File: config.mk
export PLATFORM = ihp-sg13g2
export DESIGN_NAME = mc_ctrl_fsm
export DESIGN_NICKNAME = d
export VERILOG_FILES = /design/src/rtl/mc_ctrl_pkg.sv /design/src/rtl/mc_ctrl_outdec.sv /design/src/rtl/mc_ctrl_fsm.sv
export SDC_FILE = /design/constraint.sdc
export NUM_CORES = 1
export LEC_CHECK = 0
export BUFFER_PORTS_ARGS = -buffer_cell sg13g2_buf_4
export CORE_AREA = 17 17 80 83
export DETAILED_ROUTE_END_ITERATION = 8
export DIE_AREA = 0 0 97 100
export PLACE_DENSITY_LB_ADDON = 0.1
export SLEW_MARGIN = 20
export SYNTH_ARGS = -nofsm -noshare
export SYNTH_HDL_FRONTEND = slang
export SYNTH_HIERARCHICAL = 1
export SYNTH_SLANG_ARGS = --single-unit
File: constraint.sdc
create_clock -name clk -period 1.1 [get_ports clk]
set_input_delay 0.055 -clock clk [delete_from_list [all_inputs] [get_ports clk]]
set_output_delay 0.055 -clock clk [all_outputs]
set_load 0.02 [all_outputs]
File: src/rtl/mc_ctrl_pkg.sv
// Shared types and encodings for the multicycle MIPS control FSM.
// The control word struct is the interface between the output decoder and the FSM top.
package mc_ctrl_pkg;

   typedef enum logic [3:0] {
      FETCH   = 4'd0,
      DECODE  = 4'd1,
      MEMADR  = 4'd2,
      MEMRD   = 4'd3,
      MEMWB   = 4'd4,
      MEMWR   = 4'd5,
      EXECUTE = 4'd6,
      ALUWB   = 4'd7,
      BRANCH  = 4'd8,
      IEXEC   = 4'd9,
      IWB     = 4'd10,
      JUMP    = 4'd11,
      JR      = 4'd12
   } state_t;

   localparam logic [5:0] OP_R    = 6'b000000;
   localparam logic [5:0] OP_LW   = 6'b100011;
   localparam logic [5:0] OP_SW   = 6'b101011;
   localparam logic [5:0] OP_LB   = 6'b100000;
   localparam logic [5:0] OP_LBU  = 6'b100100;
   localparam logic [5:0] OP_SB   = 6'b101000;
   localparam logic [5:0] OP_BEQ  = 6'b000100;
   localparam logic [5:0] OP_BNE  = 6'b000101;
   localparam logic [5:0] OP_ADDI = 6'b001000;
   localparam logic [5:0] OP_ANDI = 6'b001100;
   localparam logic [5:0] OP_ORI  = 6'b001101;
   localparam logic [5:0] OP_J    = 6'b000010;
   localparam logic [5:0] OP_JAL  = 6'b000011;

   localparam logic [5:0] FUNCT_JR = 6'b001000;

   localparam logic [3:0] ALU_ADD   = 4'b0000;
   localparam logic [3:0] ALU_SUB   = 4'b0001;
   localparam logic [3:0] ALU_FUNCT = 4'b0010;
   localparam logic [3:0] ALU_AND   = 4'b0011;
   localparam logic [3:0] ALU_OR    = 4'b0100;

   localparam logic [1:0] PC_ALU    = 2'b00;
   localparam logic [1:0] PC_ALUOUT = 2'b01;
   localparam logic [1:0] PC_JUMP   = 2'b10;
   localparam logic [1:0] PC_JR     = 2'b11;

   localparam logic [1:0] SRCB_B      = 2'b00;
   localparam logic [1:0] SRCB_FOUR   = 2'b01;
   localparam logic [1:0] SRCB_IMM    = 2'b10;
   localparam logic [1:0] SRCB_IMM_SH = 2'b11;

   typedef struct packed {
      logic       pcwrite;
      logic       branch;
      logic       ne;
      logic       iord;
      logic       irwrite;
      logic       memread;
      logic       memwrite;
      logic       memtoreg;
      logic       regdst;
      logic       regwrite;
      logic       link;
      logic       alusrca;
      logic [1:0] alusrcb;
      logic       zext;
      logic [1:0] pcsrc;
      logic [3:0] aluop;
      logic       lbu;
      logic       bytesel;
      logic       instr_done;
      logic       illegal;
   } ctrl_t;

   function automatic logic is_load(input logic [5:0] op);
      return (op == OP_LW) || (op == OP_LB) || (op == OP_LBU);
   endfunction

   function automatic logic is_store(input logic [5:0] op);
      return (op == OP_SW) || (op == OP_SB);
   endfunction

endpackage

File: src/rtl/mc_ctrl_outdec.sv
// Combinational decode of the current state and opcode into the control word.
// Only FETCH and MEMWR look at mem_ready, so a stalled access never commits.
module mc_ctrl_outdec
   import mc_ctrl_pkg::*;
(
   input  state_t     state,
   input  logic [5:0] op,
   input  logic       mem_ready,
   output ctrl_t      ctrl
);

   logic legal_op;

   assign legal_op = is_load(op) || is_store(op) || (op == OP_R) ||
                     (op == OP_BEQ) || (op == OP_BNE) || (op == OP_ADDI) ||
                     (op == OP_ANDI) || (op == OP_ORI) || (op == OP_J) ||
                     (op == OP_JAL);

   always_comb begin
      ctrl = '0;
      case (state)
         FETCH: begin
            ctrl.memread = 1'b1;
            ctrl.alusrcb = SRCB_FOUR;
            ctrl.irwrite = mem_ready;
            ctrl.pcwrite = mem_ready;
         end
         DECODE: begin
            ctrl.alusrcb = SRCB_IMM_SH;
            ctrl.illegal = !legal_op;
         end
         MEMADR: begin
            ctrl.alusrca = 1'b1;
            ctrl.alusrcb = SRCB_IMM;
         end
         MEMRD: begin
            ctrl.iord    = 1'b1;
            ctrl.memread = 1'b1;
            ctrl.bytesel = (op == OP_LB) || (op == OP_LBU);
            ctrl.lbu     = (op == OP_LBU);
         end
         MEMWB: begin
            ctrl.regwrite   = 1'b1;
            ctrl.memtoreg   = 1'b1;
            ctrl.bytesel    = (op == OP_LB) || (op == OP_LBU);
            ctrl.lbu        = (op == OP_LBU);
            ctrl.instr_done = 1'b1;
         end
         MEMWR: begin
            ctrl.iord       = 1'b1;
            ctrl.memwrite   = 1'b1;
            ctrl.bytesel    = (op == OP_SB);
            ctrl.instr_done = mem_ready;
         end
         EXECUTE: begin
            ctrl.alusrca = 1'b1;
            ctrl.alusrcb = SRCB_B;
            ctrl.aluop   = ALU_FUNCT;
         end
         ALUWB: begin
            ctrl.regwrite   = 1'b1;
            ctrl.regdst     = 1'b1;
            ctrl.instr_done = 1'b1;
         end
         BRANCH: begin
            ctrl.alusrca    = 1'b1;
            ctrl.alusrcb    = SRCB_B;
            ctrl.aluop      = ALU_SUB;
            ctrl.pcsrc      = PC_ALUOUT;
            ctrl.branch     = 1'b1;
            ctrl.ne         = (op == OP_BNE);
            ctrl.instr_done = 1'b1;
         end
         IEXEC: begin
            ctrl.alusrca = 1'b1;
            ctrl.alusrcb = SRCB_IMM;
            if (op == OP_ANDI) begin
               ctrl.aluop = ALU_AND;
               ctrl.zext  = 1'b1;
            end else if (op == OP_ORI) begin
               ctrl.aluop = ALU_OR;
               ctrl.zext  = 1'b1;
            end
         end
         IWB: begin
            ctrl.regwrite   = 1'b1;
            ctrl.zext       = (op == OP_ANDI) || (op == OP_ORI);
            ctrl.instr_done = 1'b1;
         end
         JUMP: begin
            // PC was already advanced in FETCH, so it is the link value for jal
            ctrl.pcsrc      = PC_JUMP;
            ctrl.pcwrite    = 1'b1;
            ctrl.regwrite   = (op == OP_JAL);
            ctrl.link       = (op == OP_JAL);
            ctrl.instr_done = 1'b1;
         end
         JR: begin
            ctrl.pcsrc      = PC_JR;
            ctrl.pcwrite    = 1'b1;
            ctrl.instr_done = 1'b1;
         end
         default: ctrl = '0;
      endcase
   end

endmodule

File: src/rtl/mc_ctrl_fsm.sv
// Multicycle MIPS control FSM: state register, next-state logic and pcen gate.
// Outputs come straight from the decoder, so an async clear shows FETCH values at once.
module mc_ctrl_fsm
   import mc_ctrl_pkg::*;
#(
   parameter int unsigned RA_REG = 31
) (
   input  logic       clk,
   input  logic       reset_n,
   input  logic [5:0] op,
   input  logic [5:0] funct,
   input  logic       zero,
   input  logic       mem_ready,
   output logic       pcen,
   output logic       iord,
   output logic       irwrite,
   output logic       memread,
   output logic       memwrite,
   output logic       memtoreg,
   output logic       regdst,
   output logic       regwrite,
   output logic       link,
   output logic [4:0] link_reg,
   output logic       alusrca,
   output logic [1:0] alusrcb,
   output logic       zext,
   output logic [1:0] pcsrc,
   output logic [3:0] aluop,
   output logic       lbu,
   output logic       bytesel,
   output logic       instr_done,
   output logic       illegal
);

   state_t state_reg;
   ctrl_t  ctrl;

   always_ff @(posedge clk or negedge reset_n) begin
      if (!reset_n) begin
         state_reg <= FETCH;
      end else begin
         case (state_reg)
            FETCH:   if (mem_ready) state_reg <= DECODE;
            DECODE: begin
               if (is_load(op) || is_store(op))               state_reg <= MEMADR;
               else if (op == OP_R)                           state_reg <= (funct == FUNCT_JR) ? JR : EXECUTE;
               else if ((op == OP_BEQ) || (op == OP_BNE))     state_reg <= BRANCH;
               else if ((op == OP_ADDI) || (op == OP_ANDI) ||
                        (op == OP_ORI))                       state_reg <= IEXEC;
               else if ((op == OP_J) || (op == OP_JAL))       state_reg <= JUMP;
               else                                           state_reg <= FETCH;
            end
            MEMADR:  state_reg <= is_load(op) ? MEMRD : MEMWR;
            MEMRD:   if (mem_ready) state_reg <= MEMWB;
            MEMWR:   if (mem_ready) state_reg <= FETCH;
            EXECUTE: state_reg <= ALUWB;
            IEXEC:   state_reg <= IWB;
            default: state_reg <= FETCH;
         endcase
      end
   end

   mc_ctrl_outdec u_outdec (
      .state     (state_reg),
      .op        (op),
      .mem_ready (mem_ready),
      .ctrl      (ctrl)
   );

   assign pcen       = ctrl.pcwrite | (ctrl.branch & (zero ^ ctrl.ne));
   assign iord       = ctrl.iord;
   assign irwrite    = ctrl.irwrite;
   assign memread    = ctrl.memread;
   assign memwrite   = ctrl.memwrite;
   assign memtoreg   = ctrl.memtoreg;
   assign regdst     = ctrl.regdst;
   assign regwrite   = ctrl.regwrite;
   assign link       = ctrl.link;
   assign link_reg   = 5'(RA_REG);
   assign alusrca    = ctrl.alusrca;
   assign alusrcb    = ctrl.alusrcb;
   assign zext       = ctrl.zext;
   assign pcsrc      = ctrl.pcsrc;
   assign aluop      = ctrl.aluop;
   assign lbu        = ctrl.lbu;
   assign bytesel    = ctrl.bytesel;
   assign instr_done = ctrl.instr_done;
   assign illegal    = ctrl.illegal;

endmodule
File: ihp-sg13g2_excerpts/config.mk
# From ihp-sg13g2/config.mk (excerpt)
# A value set with ?= is a default, which the design's own settings replace.
export DONT_USE_CELLS += \
sg13g2_lgcp_1 \
sg13g2_sighold \
sg13g2_slgcp_1 \
sg13g2_dfrbp_2
export IO_PLACER_V ?= Metal2
export IO_PLACER_H ?= Metal3
export MIN_ROUTING_LAYER    ?= Metal2
export MAX_ROUTING_LAYER    ?= Metal5
File: ihp-sg13g2_excerpts/tech.lef
# From ihp-sg13g2/lef/sg13g2_tech.lef (excerpt)
LAYER Metal1
  TYPE ROUTING ;
  DIRECTION HORIZONTAL ;
  PITCH 0.42 ;
  WIDTH 0.16 ;
END Metal1
LAYER Metal2
  TYPE ROUTING ;
  DIRECTION VERTICAL ;
  PITCH 0.48 ;
  WIDTH 0.20 ;
END Metal2
LAYER Metal3
  TYPE ROUTING ;
  DIRECTION HORIZONTAL ;
  PITCH 0.42 ;
  WIDTH 0.20 ;
END Metal3
LAYER Metal4
  TYPE ROUTING ;
  DIRECTION VERTICAL ;
  PITCH 0.48 ;
  WIDTH 0.20 ;
END Metal4
LAYER Metal5
  TYPE ROUTING ;
  DIRECTION HORIZONTAL ;
  PITCH 0.42 ;
  WIDTH 0.20 ;
END Metal5
# From ihp-sg13g2/lef/sg13g2_stdcell.lef (excerpt)
SITE CoreSite
  CLASS CORE ;
  SIZE 0.48 BY 3.78 ;
END CoreSite
File: ihp-sg13g2_excerpts/setRC.tcl
# From ihp-sg13g2/setRC.tcl (excerpt)
# kohm/um and pF/um, for estimates until the routed wires are extracted.
set_layer_rc -layer Metal2 -resistance 2.53519E-03 -capacitance 1.69121E-04
set_layer_rc -layer Metal3 -resistance 1.54329E-03 -capacitance 1.82832E-04
set_layer_rc -layer Metal4 -resistance 6.31424E-04 -capacitance 1.66454E-04
set_layer_rc -layer Metal5 -resistance 6.84051E-04 -capacitance 8.57431E-05
set_wire_rc -signal -resistance 2.07259E-03 -capacitance 1.73072E-04
set_wire_rc -clock -resistance 2.48603E-03 -capacitance 1.44812E-04
File: ihp-sg13g2_excerpts/cells.lib
/* An excerpt, not the whole library; the values are those that the flow read. It holds, for a
   selection of cell families, the type with the most total area after synthesis of run 1. It also
   covers part of the worst setup path after synthesis of run 1. Some of that path's arcs have their
   delay table, in full. Of an arc's conditions, only those that set its delay on the path are kept.
   Further tables are examples, with their first few index points only. Everything else is left out.
   */
/* ihp-sg13g2/lib/sg13g2_stdcell_typ_1p20V_25C.lib */
library (sg13g2_stdcell_typ_1p20V_25C) {
  delay_model : table_lookup;
  capacitive_load_unit (1,pf);
  leakage_power_unit : "1pW";
  time_unit : "1ns";
  voltage_unit : "1V";
  input_threshold_pct_fall : 50;
  input_threshold_pct_rise : 50;
  nom_temperature : 25;
  nom_voltage : 1.2;
  output_threshold_pct_fall : 50;
  output_threshold_pct_rise : 50;
  slew_lower_threshold_pct_fall : 20;
  slew_lower_threshold_pct_rise : 20;
  slew_upper_threshold_pct_fall : 80;
  slew_upper_threshold_pct_rise : 80;
  operating_conditions (sg13g2_stdcell_typ_1p20V_25C) {
    process : 1;
    temperature : 25;
    voltage : 1.2;
  }
  lu_table_template (TIMING_DELAY_7x7ds1) {
    variable_1 : input_net_transition;
    variable_2 : total_output_net_capacitance;
  }
  power_lut_template (passive_POWER_7x1ds1) {
    variable_1 : input_transition_time;
  }
  cell (sg13g2_a21oi_1) {
    area : 9.072;
    cell_leakage_power : 114.477;
    pin (Y) {
      direction : "output";
      function : "!((A1*A2)+B1)";
    }
    pin (A1) {
      direction : "input";
      capacitance : 0.00301392;
    }
    pin (A2) {
      direction : "input";
      capacitance : 0.00304949;
    }
    pin (B1) {
      direction : "input";
      capacitance : 0.00287829;
    }
  }
  cell (sg13g2_dfrbpq_1) {
    area : 48.9888;
    cell_leakage_power : 510.516;
    pin (Q) {
      direction : "output";
      function : "IQ";
    }
    pin (CLK) {
      direction : "input";
      capacitance : 0.00276968;
      internal_power () {
        rise_power (passive_POWER_7x1ds1) {
          index_1 ("0.0186, 0.0966");
          values ( \
            "0.0110468, 0.0106605" \
          );
        }
      }
    }
    pin (D) {
      direction : "input";
      capacitance : 0.00141962;
    }
    pin (RESET_B) {
      direction : "input";
      capacitance : 0.00508666;
    }
    ff (IQ,IQN) {
      clear : "RESET_B'";
      clocked_on : "CLK";
      next_state : "D";
    }
  }
  cell (sg13g2_nor2_1) {
    area : 7.2576;
    cell_leakage_power : 82.9235;
    pin (Y) {
      direction : "output";
      function : "!(A+B)";
    }
    pin (A) {
      direction : "input";
      capacitance : 0.00304068;
    }
    pin (B) {
      direction : "input";
      capacitance : 0.00291906;
    }
  }
  cell (sg13g2_nor2_2) {
    area : 10.8864;
    pin (Y) {
      direction : "output";
      function : "!(A+B)";
      timing () {
        related_pin : "B";
        timing_sense : negative_unate;
        timing_type : combinational;
        cell_rise (TIMING_DELAY_7x7ds1) {
          index_1 ("0.0186, 0.0966, 0.174, 0.3294, 0.6408, 1.263, 2.5074");
          index_2 ("0.001, 0.0234, 0.039, 0.0648, 0.108, 0.18, 0.3");
          values ( \
            "0.0310609, 0.0993172, 0.144975, 0.219761, 0.344584, 0.552478, 0.899323", \
            "0.0515849, 0.133242, 0.179925, 0.255235, 0.380412, 0.588677, 0.935714", \
            "0.062146, 0.161613, 0.212425, 0.289809, 0.415365, 0.623506, 0.970105", \
            "0.0767924, 0.204997, 0.266687, 0.354271, 0.486423, 0.696637, 1.04305", \
            "0.0960221, 0.26652, 0.346924, 0.456857, 0.612191, 0.839146, 1.19266", \
            "0.121341, 0.34647, 0.454533, 0.599503, 0.797765, 1.07213, 1.46405", \
            "0.153764, 0.45101, 0.594452, 0.790402, 1.05603, 1.41106, 1.90204" \
          );
        }
      }
    }
    pin (A) {
      direction : "input";
      capacitance : 0.00580332;
    }
    pin (B) {
      direction : "input";
      capacitance : 0.00560432;
    }
  }
  cell (sg13g2_o21ai_1) {
    area : 9.072;
    cell_leakage_power : 126.64;
    pin (Y) {
      direction : "output";
      function : "!((A1+A2)*B1)";
    }
    pin (A1) {
      direction : "input";
      capacitance : 0.00337155;
    }
    pin (A2) {
      direction : "input";
      capacitance : 0.0033406;
    }
    pin (B1) {
      direction : "input";
      capacitance : 0.00320963;
    }
  }
  cell (sg13g2_xor2_1) {
    area : 14.5152;
    pin (X) {
      direction : "output";
      function : "(A^B)";
      timing () {
        related_pin : "B";
        timing_sense : positive_unate;
        timing_type : combinational;
        when : "!A";
        cell_rise (TIMING_DELAY_7x7ds1) {
          index_1 ("0.0186, 0.0966, 0.174, 0.3294, 0.6408, 1.263, 2.5074");
          index_2 ("0.001, 0.0234, 0.039, 0.0648, 0.108, 0.18, 0.3");
          values ( \
            "0.0748588, 0.203347, 0.292217, 0.440351, 0.688996, 1.10486, 1.79748", \
            "0.106176, 0.236836, 0.326459, 0.474968, 0.723575, 1.1395, 1.83238", \
            "0.127468, 0.258204, 0.347816, 0.496313, 0.745252, 1.16054, 1.85355", \
            "0.158904, 0.289961, 0.379787, 0.528071, 0.776976, 1.1926, 1.8856", \
            "0.203132, 0.33678, 0.426962, 0.574869, 0.823816, 1.23898, 1.93141", \
            "0.26273, 0.40308, 0.493507, 0.641577, 0.890709, 1.30495, 1.99694", \
            "0.338786, 0.497061, 0.586137, 0.734581, 0.983348, 1.39776, 2.08997" \
          );
        }
      }
    }
    pin (A) {
      direction : "input";
      capacitance : 0.00574527;
    }
    pin (B) {
      direction : "input";
      capacitance : 0.00513561;
    }
  }
}
== Word-level counts from Yosys, hierarchy flattened ==
Cells that the tools add are included.

* Equality and inequality tests: 28
* Multiplexer cells: 34
* Bitwise logic cells: 3
* Reduce and logical (&&, ||, !) cells: 30

{| class="wikitable"
|+ Operators with widths
! kind !! count
|-
| 4-bit two-way mux || 10
|-
| 6-bit == test (second input constant) || 5
|-
| 4-bit one-hot mux with 7 select lines || 1
|-
| 6-bit by 4-bit == test with 1-bit output (second input constant) || 4
|-
| 4-bit == test (second input constant) || 5
|-
| 1-bit logical OR || 18
|-
| 4-bit by 3-bit == test with 1-bit output (second input constant) || 4
|-
| 6-bit by 2-bit == test with 1-bit output (second input constant) || 2
|-
| 6-bit by 3-bit == test with 1-bit output (second input constant) || 2
|-
| 1-bit two-way mux || 12
|-
| 2-bit one-hot mux with 3 select lines || 2
|-
| 4-bit one-hot mux with 3 select lines || 1
|-
| 1-bit one-hot mux with 2 select lines || 5
|-
| 2-bit OR reduction || 5
|-
| 4-bit by 2-bit == test with 1-bit output (second input constant) || 2
|-
| 6-bit zero test || 1
|-
| 3-bit two-way mux || 2
|-
| 2-bit inequality test (second input constant) || 3
|-
| 6-bit OR reduction || 1
|-
| 4-bit by 1-bit == test with 1-bit output (second input constant) || 1
|-
| 4-bit zero test || 1
|-
| 4-bit OR reduction || 1
|-
| 3-bit AND reduction || 1
|-
| 3-bit OR reduction || 1
|-
| 5 further kinds || 5
|}

* Flip-flop bits (word level): 4
* Input bits: 16
* Output and inout bits: 28
* Word-level logic and storage cells: 96

== Longest topological paths before layout ==
Gate-level depths: netlist of run 1.

* Word-level depth: 14
* Depth in mapped cells: 6
* Depth with buffers taken out: 5

== Hierarchy ==
Netlist of run 1, hierarchy kept.

{| class="wikitable"
|+ Modules (own cells, without submodules)
! module !! times used !! cells an instance !! area an instance (um^2) !! seq. area each (um^2)
|-
| mc_ctrl_outdec || 1 || 84 || 812.9 || 0.0
|-
| mc_ctrl_fsm || 1 || 65 || 776.5 || 196.0
|}

== Worst setup path after synthesis of run 1 ==
OpenSTA, ideal clock, no wires.

* Kind: register -> output
* From: register state_reg[1]
* To: output port pcen
* Arrival: 0.964 ns
* Data required time: 1.045 ns
* Path slack: 0.081 ns
* Stages on the path, launching flop included: 7
* Buffers on the path: 1
* Path through: dfrbpq_1 > buf_8 > nor2_2 > nand2_2 > nor4_1 > xor2_1 > a21o_1

{| class="wikitable"
|+ RTL lines
! item !! RTL line !! text
|-
| start: declaration || mc_ctrl_fsm.sv:35 || <nowiki>state_t state_reg;</nowiki>
|-
| start signal: assignment || mc_ctrl_fsm.sv:46 || <nowiki>else if (op == OP_R) state_reg <= (funct == FUNCT_JR) ? JR : EXECUTE;</nowiki>
|-
| start signal: assignment || mc_ctrl_fsm.sv:53 || <nowiki>MEMADR: state_reg <= is_load(op) ? MEMRD : MEMWR;</nowiki>
|-
| end: declaration || mc_ctrl_fsm.sv:14 || <nowiki>output logic pcen,</nowiki>
|}

== Use of the excerpt's cells after synthesis of run 1 ==
{| class="wikitable"
|+ Cells by type
! library cell !! count !! total area (um^2)
|-
| dfrbpq_1 || 4 || 196.0
|-
| nor2_1 || 23 || 166.9
|-
| a21oi_1 || 12 || 108.9
|-
| o21ai_1 || 12 || 108.9
|-
| nor2_2 || 2 || 21.8
|-
| xor2_1 || 1 || 14.5
|-
| other types (26) || 95 || 972.4
|-
| all cells || 149 || 1589.3
|}

== Cell delays on the worst setup path before layout of run 1 ==
OpenSTA, ideal clock, no wires.

* Kind: register -> output
* Launch clock arrival: 0.0000 ns

{| class="wikitable"
|+ Arcs
! library cell !! arc !! edge in and out !! input transition (ns) !! load capacitance (pF) !! cell delay (ns)
|-
| dfrbpq_1 || CLK to Q || rise to fall || 0.0000 || 0.0369 || 0.2301
|-
| buf_8 || A to X || fall to fall || 0.1189 || 0.0337 || 0.1192
|-
| nor2_2 || B to Y || fall to rise || 0.0316 || 0.0147 || 0.0777
|-
| nand2_2 || B to Y || rise to fall || 0.0796 || 0.0090 || 0.0713
|-
| nor4_1 || B to Y || fall to rise || 0.0537 || 0.0052 || 0.1726
|-
| xor2_1 || B to X || rise to rise || 0.1519 || 0.0028 || 0.1322
|-
| a21o_1 || A2 to X || rise to rise || 0.0564 || 0.0200 || 0.1609
|}

* Arrival: 0.9638 ns
* Data required time: 1.0450 ns
* Path slack: 0.0812 ns

==> impl_metrics.csv, run 1 <==
group,metric,value,unit
timing,fmax,0.962,GHz
route,finalWirelength,4460,um
finish,drive_gt1_share,33.7,%
logic_synthesis,syn_inst,149,
timing,fin_crit_sh,94.5,%
route,drtIter0Drc,64,
logic_synthesis,yosysTopAreaCell,"dfrbpq_1",
logic_synthesis,ys_warn_count,4,
global_routing,grt_overflow,0,
logic_synthesis,syn_area_per_cell,10.7,um^2
timing,fin_crit,1.04,ns
global_routing,antenna_found_initial,0,
timing,slew_violations,0,
run_status,status,"finished, final reports clean",
critical_path,critPathKind,"flop to output port",
critical_path,startpoint_type,"flop",
logic_synthesis,ys_types,32,
clock_network,clock_tree.root_cell,"buf_2",
flow_run,max_cap_viol_count,0,
timing,max-slew-margin-rel,92.7,%
pwr,power.density,596,nW/um^2
clock_network,clock_latency,0.14,ns
clock_network,clock_path_buffers,2,
global_routing,grt_pass1_wl,6950,um
timing,tightestPinTransition,0.183,ns
place,port_buffers,37,
floorplanning,initial_core_util,42.1,%
route,drc,0,
min_path,hold_class,"input port to async pin",
floorplanning,tapCellCount,0,
place,dp_hpwl,3590,um
global_routing,grt_max_degree,9,
global_routing,grt.total_usage,6.44,%
critical_path,required,1.04,ns
logic_synthesis,synth_most_common_cell,"nor2_1",
place,dp_slack,0.101,ns
timing,final-hold-violation-count,0,
clock_network,cts.sinks,4,
logic_synthesis,synth-seq-cells,4,
finish,largest_register_ffs,4,
floorplanning,die_area,9700,um^2
finish,n_fill_cell,215,
route,viasPerCell,5.67,
global_routing,grt_pass1_vias,1174,
clock_network,cts_tree,"done",
timing,rsz0062_at_grt,"true",
logic_synthesis,netlist_area,1590,um^2
logic_synthesis,yosysSeqAreaShare,12.3,%
place,post_dp_cell_area,2140,um^2
timing,worst_slack,0.0600,ns
finish,syn2layout_area_growth,44.2,%
place,dp.cells,197,
critical_path,endpoint_kind,"output port",
critical_path,r2r.worst_path.cells,6,
critical_path,critPathArrivalTime,0.99,ns
floorplanning,core,3770,um^2
finish,finalNonFillerCells,205,
pwr,peakVddDrop,10.3,mV
logic_synthesis,netlist_top_cells_area,"dfrbpq_1 12%, nor2_1 11%, a21oi_1 6.8%, o21ai_1 6.8%, nand2_1 5.5%",
critical_path,regToRegEndpoint,"state_reg[1]$_DFFE_PN0P_",
route,vias,1163,
logic_synthesis,yosys.area.top_type_share,12.3,%
floorplanning,die_w,97,um
logic_synthesis,ys.flop_type,"dfrbpq_1",
critical_path,path_max_fanout,4,
critical_path,r2r_slack,0.18,ns
finish,nets,223,
place,gp_congestion,0.513,
logic_synthesis,netlist_top_cells_count,"23 x nor2_1, 12 x a21oi_1, 12 x nand2_1, 12 x o21ai_1, 11 x inv_1",
critical_path,rr_startpoint,"state_reg[2]$_DFFE_PN0P_",
floorplanning,rows,16,
timing,tns,0,ns
route,firstDrtPassIters,4,
timing,fin_skew,0.00197,ns
finish,final_area,2290,um^2
finish,diodes,0,
pwr,power_leakage,0.111,uW
timing,finalSetupViolCount,0,
clock_network,cts_max_level,1,
clock_network,cts_buffers,3,
floorplanning,die_h,100,um
route,drtAntennaViolNets,0,
floorplanning,io-pin-count,44,
route,wl_per_cell,21.8,um
clock_network,cts.clk_slew.worst_paths,0.03,ns
timing,drv_fanout,0,
-- report_power, final --
group,switching [uW],internal [uW]
clock network,42.3,53.3
registers,38.8,257
logic,511,464
-- how the worst max path moves through the flow --
stage / startpoint / endpoint / slack (ns) / depth (start not counted)
floorplan: state_reg[1]$_DFFE_PN0P_ / pcen / 0.08 / 6
global placement: state_reg[1]$_DFFE_PN0P_ / state_reg[1]$_DFFE_PN0P_ / 0.10 / 6
finish: state_reg[3]$_DFFE_PN0P_ / pcen / 0.06 / 6
CTS: state_reg[3]$_DFFE_PN0P_ / pcen / -0.008 / 6
global route: state_reg[1]$_DFFE_PN0P_ / pcen / -0.02 / 6
detailed placement: state_reg[1]$_DFFE_PN0P_ / state_reg[1]$_DFFE_PN0P_ / 0.10 / 6
-- logic make-up (layout without fill, tap and decap cells) --
kind of cell | Yosys count | count (layout) | share of synthesized area [%]
XOR/XNOR | 2 | 2 | 1.83
AO/OA/AOI/OAI | 34 | 34 | 21.9
buffers and inverters | 21 | 73 | 12.9
AND/OR/NAND/NOR | 86 | 86 | 50.1
other | 2 | 6 | 0.913
flip-flops | 4 | 4 | 12.3
-- routing by layer --
layer   part of all wire (%)  up-vias  track usage (%)  routed length (um)
Metal4                   2.4        0                0                 106
Metal3                    43       32             10.2                1930
Metal1                     -      617                -                   -
Metal5                     0        -                0                   0
Metal2                    54      514             16.5                2430
-- worst max-delay path: stages (launching register included) --
cell	delay [ns]
dfrbpq_2	0.20
nor2b_2	0.12
nand2_2	0.07
nor4_2	0.11
xor2_1	0.13
a21o_1	0.13
buf_8	0.08
-- area by class of cell --
cell class | instances | area (um^2) | share of cell area, %
clock buffer | 3 | 27.2 | 1.19
inverter | 11 | 59.9 | 2.61
multi-input combinational | 122 | 1210 | 52.8
sequential | 4 | 203 | 8.87
tie | 6 | 43.5 | 1.90
timing repair buffer | 59 | 748 | 32.6
-- through the flow --
stage | util, % | power, uW | hold WS [ns]
after floorplan | - | 856 | 0.152
after global placement | 56.6 | 1170 | 0.249
after detailed placement | 56.6 | 1170 | 0.249
after CTS | 57.7 | 1270 | 0.100
after global routing | 60.7 | 1460 | 0.0957
final | 60.7 | 1370 | 0.103
-- repair_timing --
item,in CTS,in global routing
setup buffers,0,5
pin swaps,1,7
setup endpoints to repair,5,12
resized for setup,3,18
hold buffers,0,0
-- cells in the final DEF (no fill, tap or decap) --
master and instances:
nand3b_1 3, o21ai_1 12, nor4_1 1, xnor2_1 1, nand2b_2 2, nand4_1 4
a21oi_2 1, a22oi_1 2, and2_1 3, nor3_1 6, nor3_2 2, nand3_1 7
tielo 1, a21o_1 4, nor2b_2 2, or2_1 2, inv_1 11, buf_1 13
xor2_1 1, dfrbpq_2 4, buf_8 2, nor2b_1 5, buf_2 9, a21oi_1 12
buf_4 38, nor4_2 4, nand2b_1 7, nor2_1 22, tiehi 5, a221oi_1 3
nand2_1 11, nand2_2 2, nor2_2 3
(Power assumes the default switching activity.)
==> inputs of run 2 (changes only) <==
PLACE_DENSITY_LB_ADDON = 0.25   (was 0.1)
==> impl_metrics.csv, run 2 (synthesis gave the netlist of run 1 again) <==
group,metric,value,unit
clock_network,clock_latency,0.13,ns
clock_network,cts_hold_buffers,0,
global_routing,grt.total_usage,6.56,%
route,drtIter0Drc,89,
route,finalWirelength,4440,um
global_routing,grt_pass1_vias,1181,
timing,fin_skew,0.000357,ns
run_status,status,"finished, final reports clean",
finish,final_area,2270,um^2
timing,max-slew-margin-rel,92.7,%
place,dp_hpwl,3670,um
timing,fin_crit,1.10,ns
timing,rsz0062_at_grt,"true",
floorplanning,io-pin-count,44,
critical_path,critical-path-top-delay-family,"simple AND/OR/NAND/NOR gates",
finish,syn2layout_area_growth,42.9,%
floorplanning,core,3770,um^2
pwr,intPower,758,uW
floorplanning,rows,16,
clock_network,clock_path_buffers,2,
timing,slew_violations,0,
min_path,hold_class,"input port to async pin",
critical_path,endpoint_kind,"output port",
global_routing,grt_max_degree,9,
finish,nets,223,
finish,layout_commonest_cell,"buf_4",
finish,largest_register_ffs,4,
clock_network,cts_tree,"done",
finish,multi_input_area,1210,um^2
floorplanning,die_area,9700,um^2
clock_network,cts_buffers,3,
timing,tightestPinTransition,0.182,ns
global_routing,antenna_found_initial,0,
timing,tns,0,ns
critical_path,cp_slowest_stage_delay,0.20,ns
timing,fmax,0.909,GHz
floorplanning,tapCellCount,0,
route,firstDrtPassIters,4,
pwr,seqPwrFrac,21.3,%
floorplanning,die_w,97,um
clock_network,clock_tree.root_cell,"buf_2",
finish,diodes,0,
clock_network,cts.clk_slew.worst_paths,0.03,ns
global_routing,grt_pass1_wl,7120,um
pwr,power_leakage,0.104,uW
pwr,power.density,592,nW/um^2
route,drtAntennaViolNets,0,
critical_path,cp_slowest_cell,"dfrbpq_2",
flow_run,max_cap_viol_count,0,
critical_path,startpoint_type,"flop",
critical_path,path_buf_inv,1,
finish,drive_gt1_share,32.7,%
clock_network,cts_max_level,1,
floorplanning,initial_core_util,42.1,%
route,viasPerCell,5.87,
pwr,p_clk_share,6.4,%
route,vias,1203,
finish,seqCellArea,201,um^2
critical_path,required,1.04,ns
route,drc,0,
place,port_buffers,37,
pwr,combPwrFrac,72.3,%
place,gp_congestion,0.538,
critical_path,critPathArrivalTime,1.04,ns
global_routing,grt_overflow,0,
finish,final_cell_mix,"38 x buf_4, 21 x nor2_1, 14 x buf_1",
timing,final-hold-violation-count,0,
critical_path,path_max_fanout,5,
finish,n_fill_cell,241,
critical_path,path_cells,"nor2b_2, nand2_2, nor4_2, xor2_1, a21o_1, buf_8",
timing,fin_crit_sh,100,%
timing,finalSetupViolCount,0,
pwr,p_sw_share,43.6,%
route,wl_per_cell,21.6,um
clock_network,cts.sinks,4,
timing,drv_fanout,0,
critical_path,critPathKind,"flop to output port",
floorplanning,die_h,100,um
pwr,peakVddDrop,6.22,mV
pwr,p_sw,586,uW
place,post_dp_cell_area,2140,um^2
## run 2: cell types whose count changed in the layout (fill, tap and decap cells not counted)
cell / previous run / this run
nand2_1: 11 / 12
nor2b_1: 5 / 4
nand2b_2: 2 / 0
a21oi_2: 1 / 2
a21oi_1: 12 / 11
nor2_2: 3 / 4
nor2b_2: 2 / 3
dfrbpq_1: 0 / 1
nand2_2: 2 / 1
nand2b_1: 7 / 9
buf_1: 13 / 14
buf_8: 2 / 1
nor2_1: 22 / 21
dfrbpq_2: 4 / 3
## run 2: layer usage
| layer | routed length [um] | part of all wire [%] | vias up | global-route usage (%) |
|---|---|---|---|---|
| Metal5 | 0 | 0 | - | 0 |
| Metal4 | 205 | 4.6 | 0 | 0.213 |
| Metal3 | 1720 | 39 | 50 | 8.55 |
| Metal2 | 2510 | 57 | 536 | 19.2 |
| Metal1 | - | - | 617 | - |
## run 2: cell type report
type,count,share of cell area [%]
inverter,11,2.64
sequential,4,8.87
multi-input combinational,122,53.2
tie,6,1.92
clock buffer,3,1.20
timing repair buffer,59,32.2
## run 2: power groups by stage
stage | Sequential (uW) | Clock (uW) | Combinational, uW
2_1_floorplan | 292 | 0 | 564
3_3_place_gp | 286 | 0 | 872
3_5_place_dp | 289 | 0 | 892
4_1_cts | 295 | 88.0 | 907
5_1_grt | 291 | 94.8 | 1060
6_report | 286 | 86.5 | 971
## run 2: repair_timing
item                                    4_1_cts  5_1_grt
endpoints found under the setup margin        9       12
gates resized for setup                       9        7
pin swaps                                     0        8
setup buffers                                 0        5
## run 2: path summary, 6_finish.rpt
check | cells after the start | from | end | slack [ns]
setup / recovery | 6 | state_reg[3]$_DFFE_PN0P_ | pcen | 0.0001
hold / removal | 1 | reset_n | state_reg[0]$_DFFE_PN0P_ | 0.11
setup reg to reg | 7 | state_reg[1]$_DFFE_PN0P_ | state_reg[1]$_DFFE_PN0P_ | 0.14
hold reg to reg | 2 | state_reg[1]$_DFFE_PN0P_ | state_reg[3]$_DFFE_PN0P_ | 0.44
max in group asynchronous | 1 | reset_n | state_reg[1]$_DFFE_PN0P_ | 0.97
min in group clk | 4 | op[4] | state_reg[0]$_DFFE_PN0P_ | 0.19
## run 2: metrics by stage
stage          total power, uW  instances  util (%)  hold WS [ns]  setup slack [ns]
5_1_grt                   1450        205      60.2         0.100           -0.0656
2_1_floorplan              856        153         -         0.152            0.0812
3_3_place_gp              1160        197      56.7         0.245            0.0978
4_1_cts                   1290        200      58.5         0.106           0.00970
6_report                  1340        205      60.2         0.107          0.000107
3_5_place_dp              1180        197      56.7         0.246            0.0924
==> inputs of run 3 (changes only) <==
clock period = 1.05 ns   (was 1.1 ns; I/O delays follow)
==> impl_metrics.csv, run 3 (synthesis gave the netlist of run 1 again) <==
group,metric,value,unit
timing,tns,-0.00492,ns
floorplanning,initial_core_util,42.1,%
route,firstDrtPassIters,4,
clock_network,cts_buffers,3,
pwr,power.density,629,nW/um^2
critical_path,cp_slowest_cell,"dfrbpq_2",
timing,worst_slack,-0.00492,ns
pwr,total_power,1490,uW
critical_path,required,1.00,ns
critical_path,path_max_fanout,8,
route,vias,1272,
clock_network,cts_tree,"done",
timing,finalSetupViolCount,1,
timing,fin_skew,0.00580,ns
timing,tightestPinTransition,0.170,ns
timing,rsz0062_at_grt,"true",
route,wl_metal2,2610,um
floorplanning,rows,16,
route,drtIter0Drc,70,
critical_path,r2r.worst_path.cells,7,
timing,drv_fanout,0,
timing,slew_violations,0,
finish,final_cell_mix,"40 x buf_4, 20 x nor2_1, 12 x o21ai_1, 12 x buf_1",
route,finalWirelength,4640,um
clock_network,clock_path_buffers,2,
finish,n_fill_cell,214,
pwr,power_leakage,0.104,uW
timing,final-hold-violation-count,0,
place,post_dp_cell_area,2160,um^2
pwr,peakVddDrop,3.59,mV
flow_run,max_cap_viol_count,0,
clock_network,cts.sinks,4,
global_routing,grt_pass1_wl,7190,um
route,drc,0,
finish,final_core_util,62.9,%
floorplanning,tapCellCount,0,
critical_path,cp-startpoint,"state_reg[2]$_DFFE_PN0P_",
timing,fin_crit,1.05,ns
finish,largest_register_ffs,4,
clock_network,cts_max_level,1,
route,metal4_length,273,um
route,wl_metal3,1750,um
clock_network,cts.clk_slew.worst_paths,0.03,ns
timing,fin_crit_sh,100,%
place,gp_congestion,0.539,
floorplanning,core,3770,um^2
finish,layout_commonest_cell,"buf_4",
finish,seqCellArea,201,um^2
floorplanning,die_area,9700,um^2
timing,max-slew-margin-rel,93.2,%
place,dp_hpwl,3730,um
finish,multi_input_area,1240,um^2
global_routing,grt_pass1_vias,1209,
finish,syn2layout_area_growth,49.4,%
route,wl_per_cell,22.3,um
global_routing,antenna_found_initial,0,
critical_path,rr_startpoint,"state_reg[1]$_DFFE_PN0P_",
critical_path,cp_slowest_stage_delay,0.20,ns
global_routing,grt_overflow,0,
finish,drive_gt1_share,37.5,%
place,port_buffers,37,
clock_network,clock_latency,0.14,ns
floorplanning,die_w,97,um
critical_path,path_cells,"buf_8, buf_4, nand2_1, a21o_1, o21ai_1, a21o_1, buf_4",
global_routing,grt.total_usage,6.59,%
critical_path,startpoint_type,"flop",
critical_path,regToRegEndpoint,"state_reg[1]$_DFFE_PN0P_",
critical_path,r2r_slack,0.13,ns
floorplanning,io-pin-count,44,
finish,nets,226,
route,highest_layer,"Metal5",
route,drtAntennaViolNets,0,
run_status,status,"complete, but fails checks",
clock_network,clock_tree.root_cell,"buf_2",
run_status,violations,"setup timing",
min_path,hold_class,"input port to async pin",
global_routing,grt_max_degree,9,
critical_path,critPathKind,"flop to output port",
floorplanning,die_h,100,um
finish,final_area,2380,um^2
critical_path,endpoint_kind,"output port",
critical_path,critPathArrivalTime,1.00,ns
finish,diodes,0,
timing,fmax,0.948,GHz
route,viasPerCell,6.12,
-- run 3: worst max-delay path by stage --
stage                                          end  slack (ns)  cells past startpoint
after floorplan                               pcen        0.03                      6
after global placement    state_reg[1]$_DFFE_PN0P_        0.07                      7
after detailed placement  state_reg[0]$_DFFE_PN0P_        0.05                      6
after CTS                                     pcen       -0.02                      6
after global routing                       illegal       -0.06                      6
final                                         pcen      -0.005                      7
-- run 3: stage by stage --
stage	cells	hold slack, ns	worst slack [ns]
finish	208	0.104	-0.00492
floorplan	153	0.150	0.0337
global placement	200	0.243	0.0706
CTS	205	0.104	-0.0214
detailed placement	200	0.245	0.0488
global route	208	0.0970	-0.0617
-- run 3: critical path: cells and delay by family (launching register included) --
family | cells | cell delay (ns)
AO/OA/AOI/OAI | 3 | 0.28
buffers and inverters | 3 | 0.30
AND/OR/NAND/NOR | 1 | 0.07
flip-flops | 1 | 0.20
-- run 3: what timing repair did --
| item | 4_1_cts | 5_1_grt |
|---|---|---|
| endpoints found under the setup margin | 11 | 14 |
| setup buffers | 2 | 3 |
| gates cloned | 0 | 0 |
| gates resized for setup | 10 | 22 |
| hold buffers | 0 | 0 |
| pin swaps | 4 | 11 |
-- run 3: metal layers --
metal / vias up / track usage (%)
Metal1: 626 / -
Metal2: 578 / 19.6
Metal3: 64 / 8.17
Metal4: 4 / 0.426
Metal5: - / 0
-- run 3: cell type report --
class	count	area share [%]
sequential	4	8.48
multi-input combinational	122	52.3
inverter	11	2.52
clock buffer	3	1.15
tie	6	1.83
timing repair buffer	62	33.8
-- run 3: power breakdown --
group	total [uW]	internal, uW	switching [uW]
Sequential	289	267	22.0
Clock	93.4	55.7	37.6
Combinational	1110	528	584
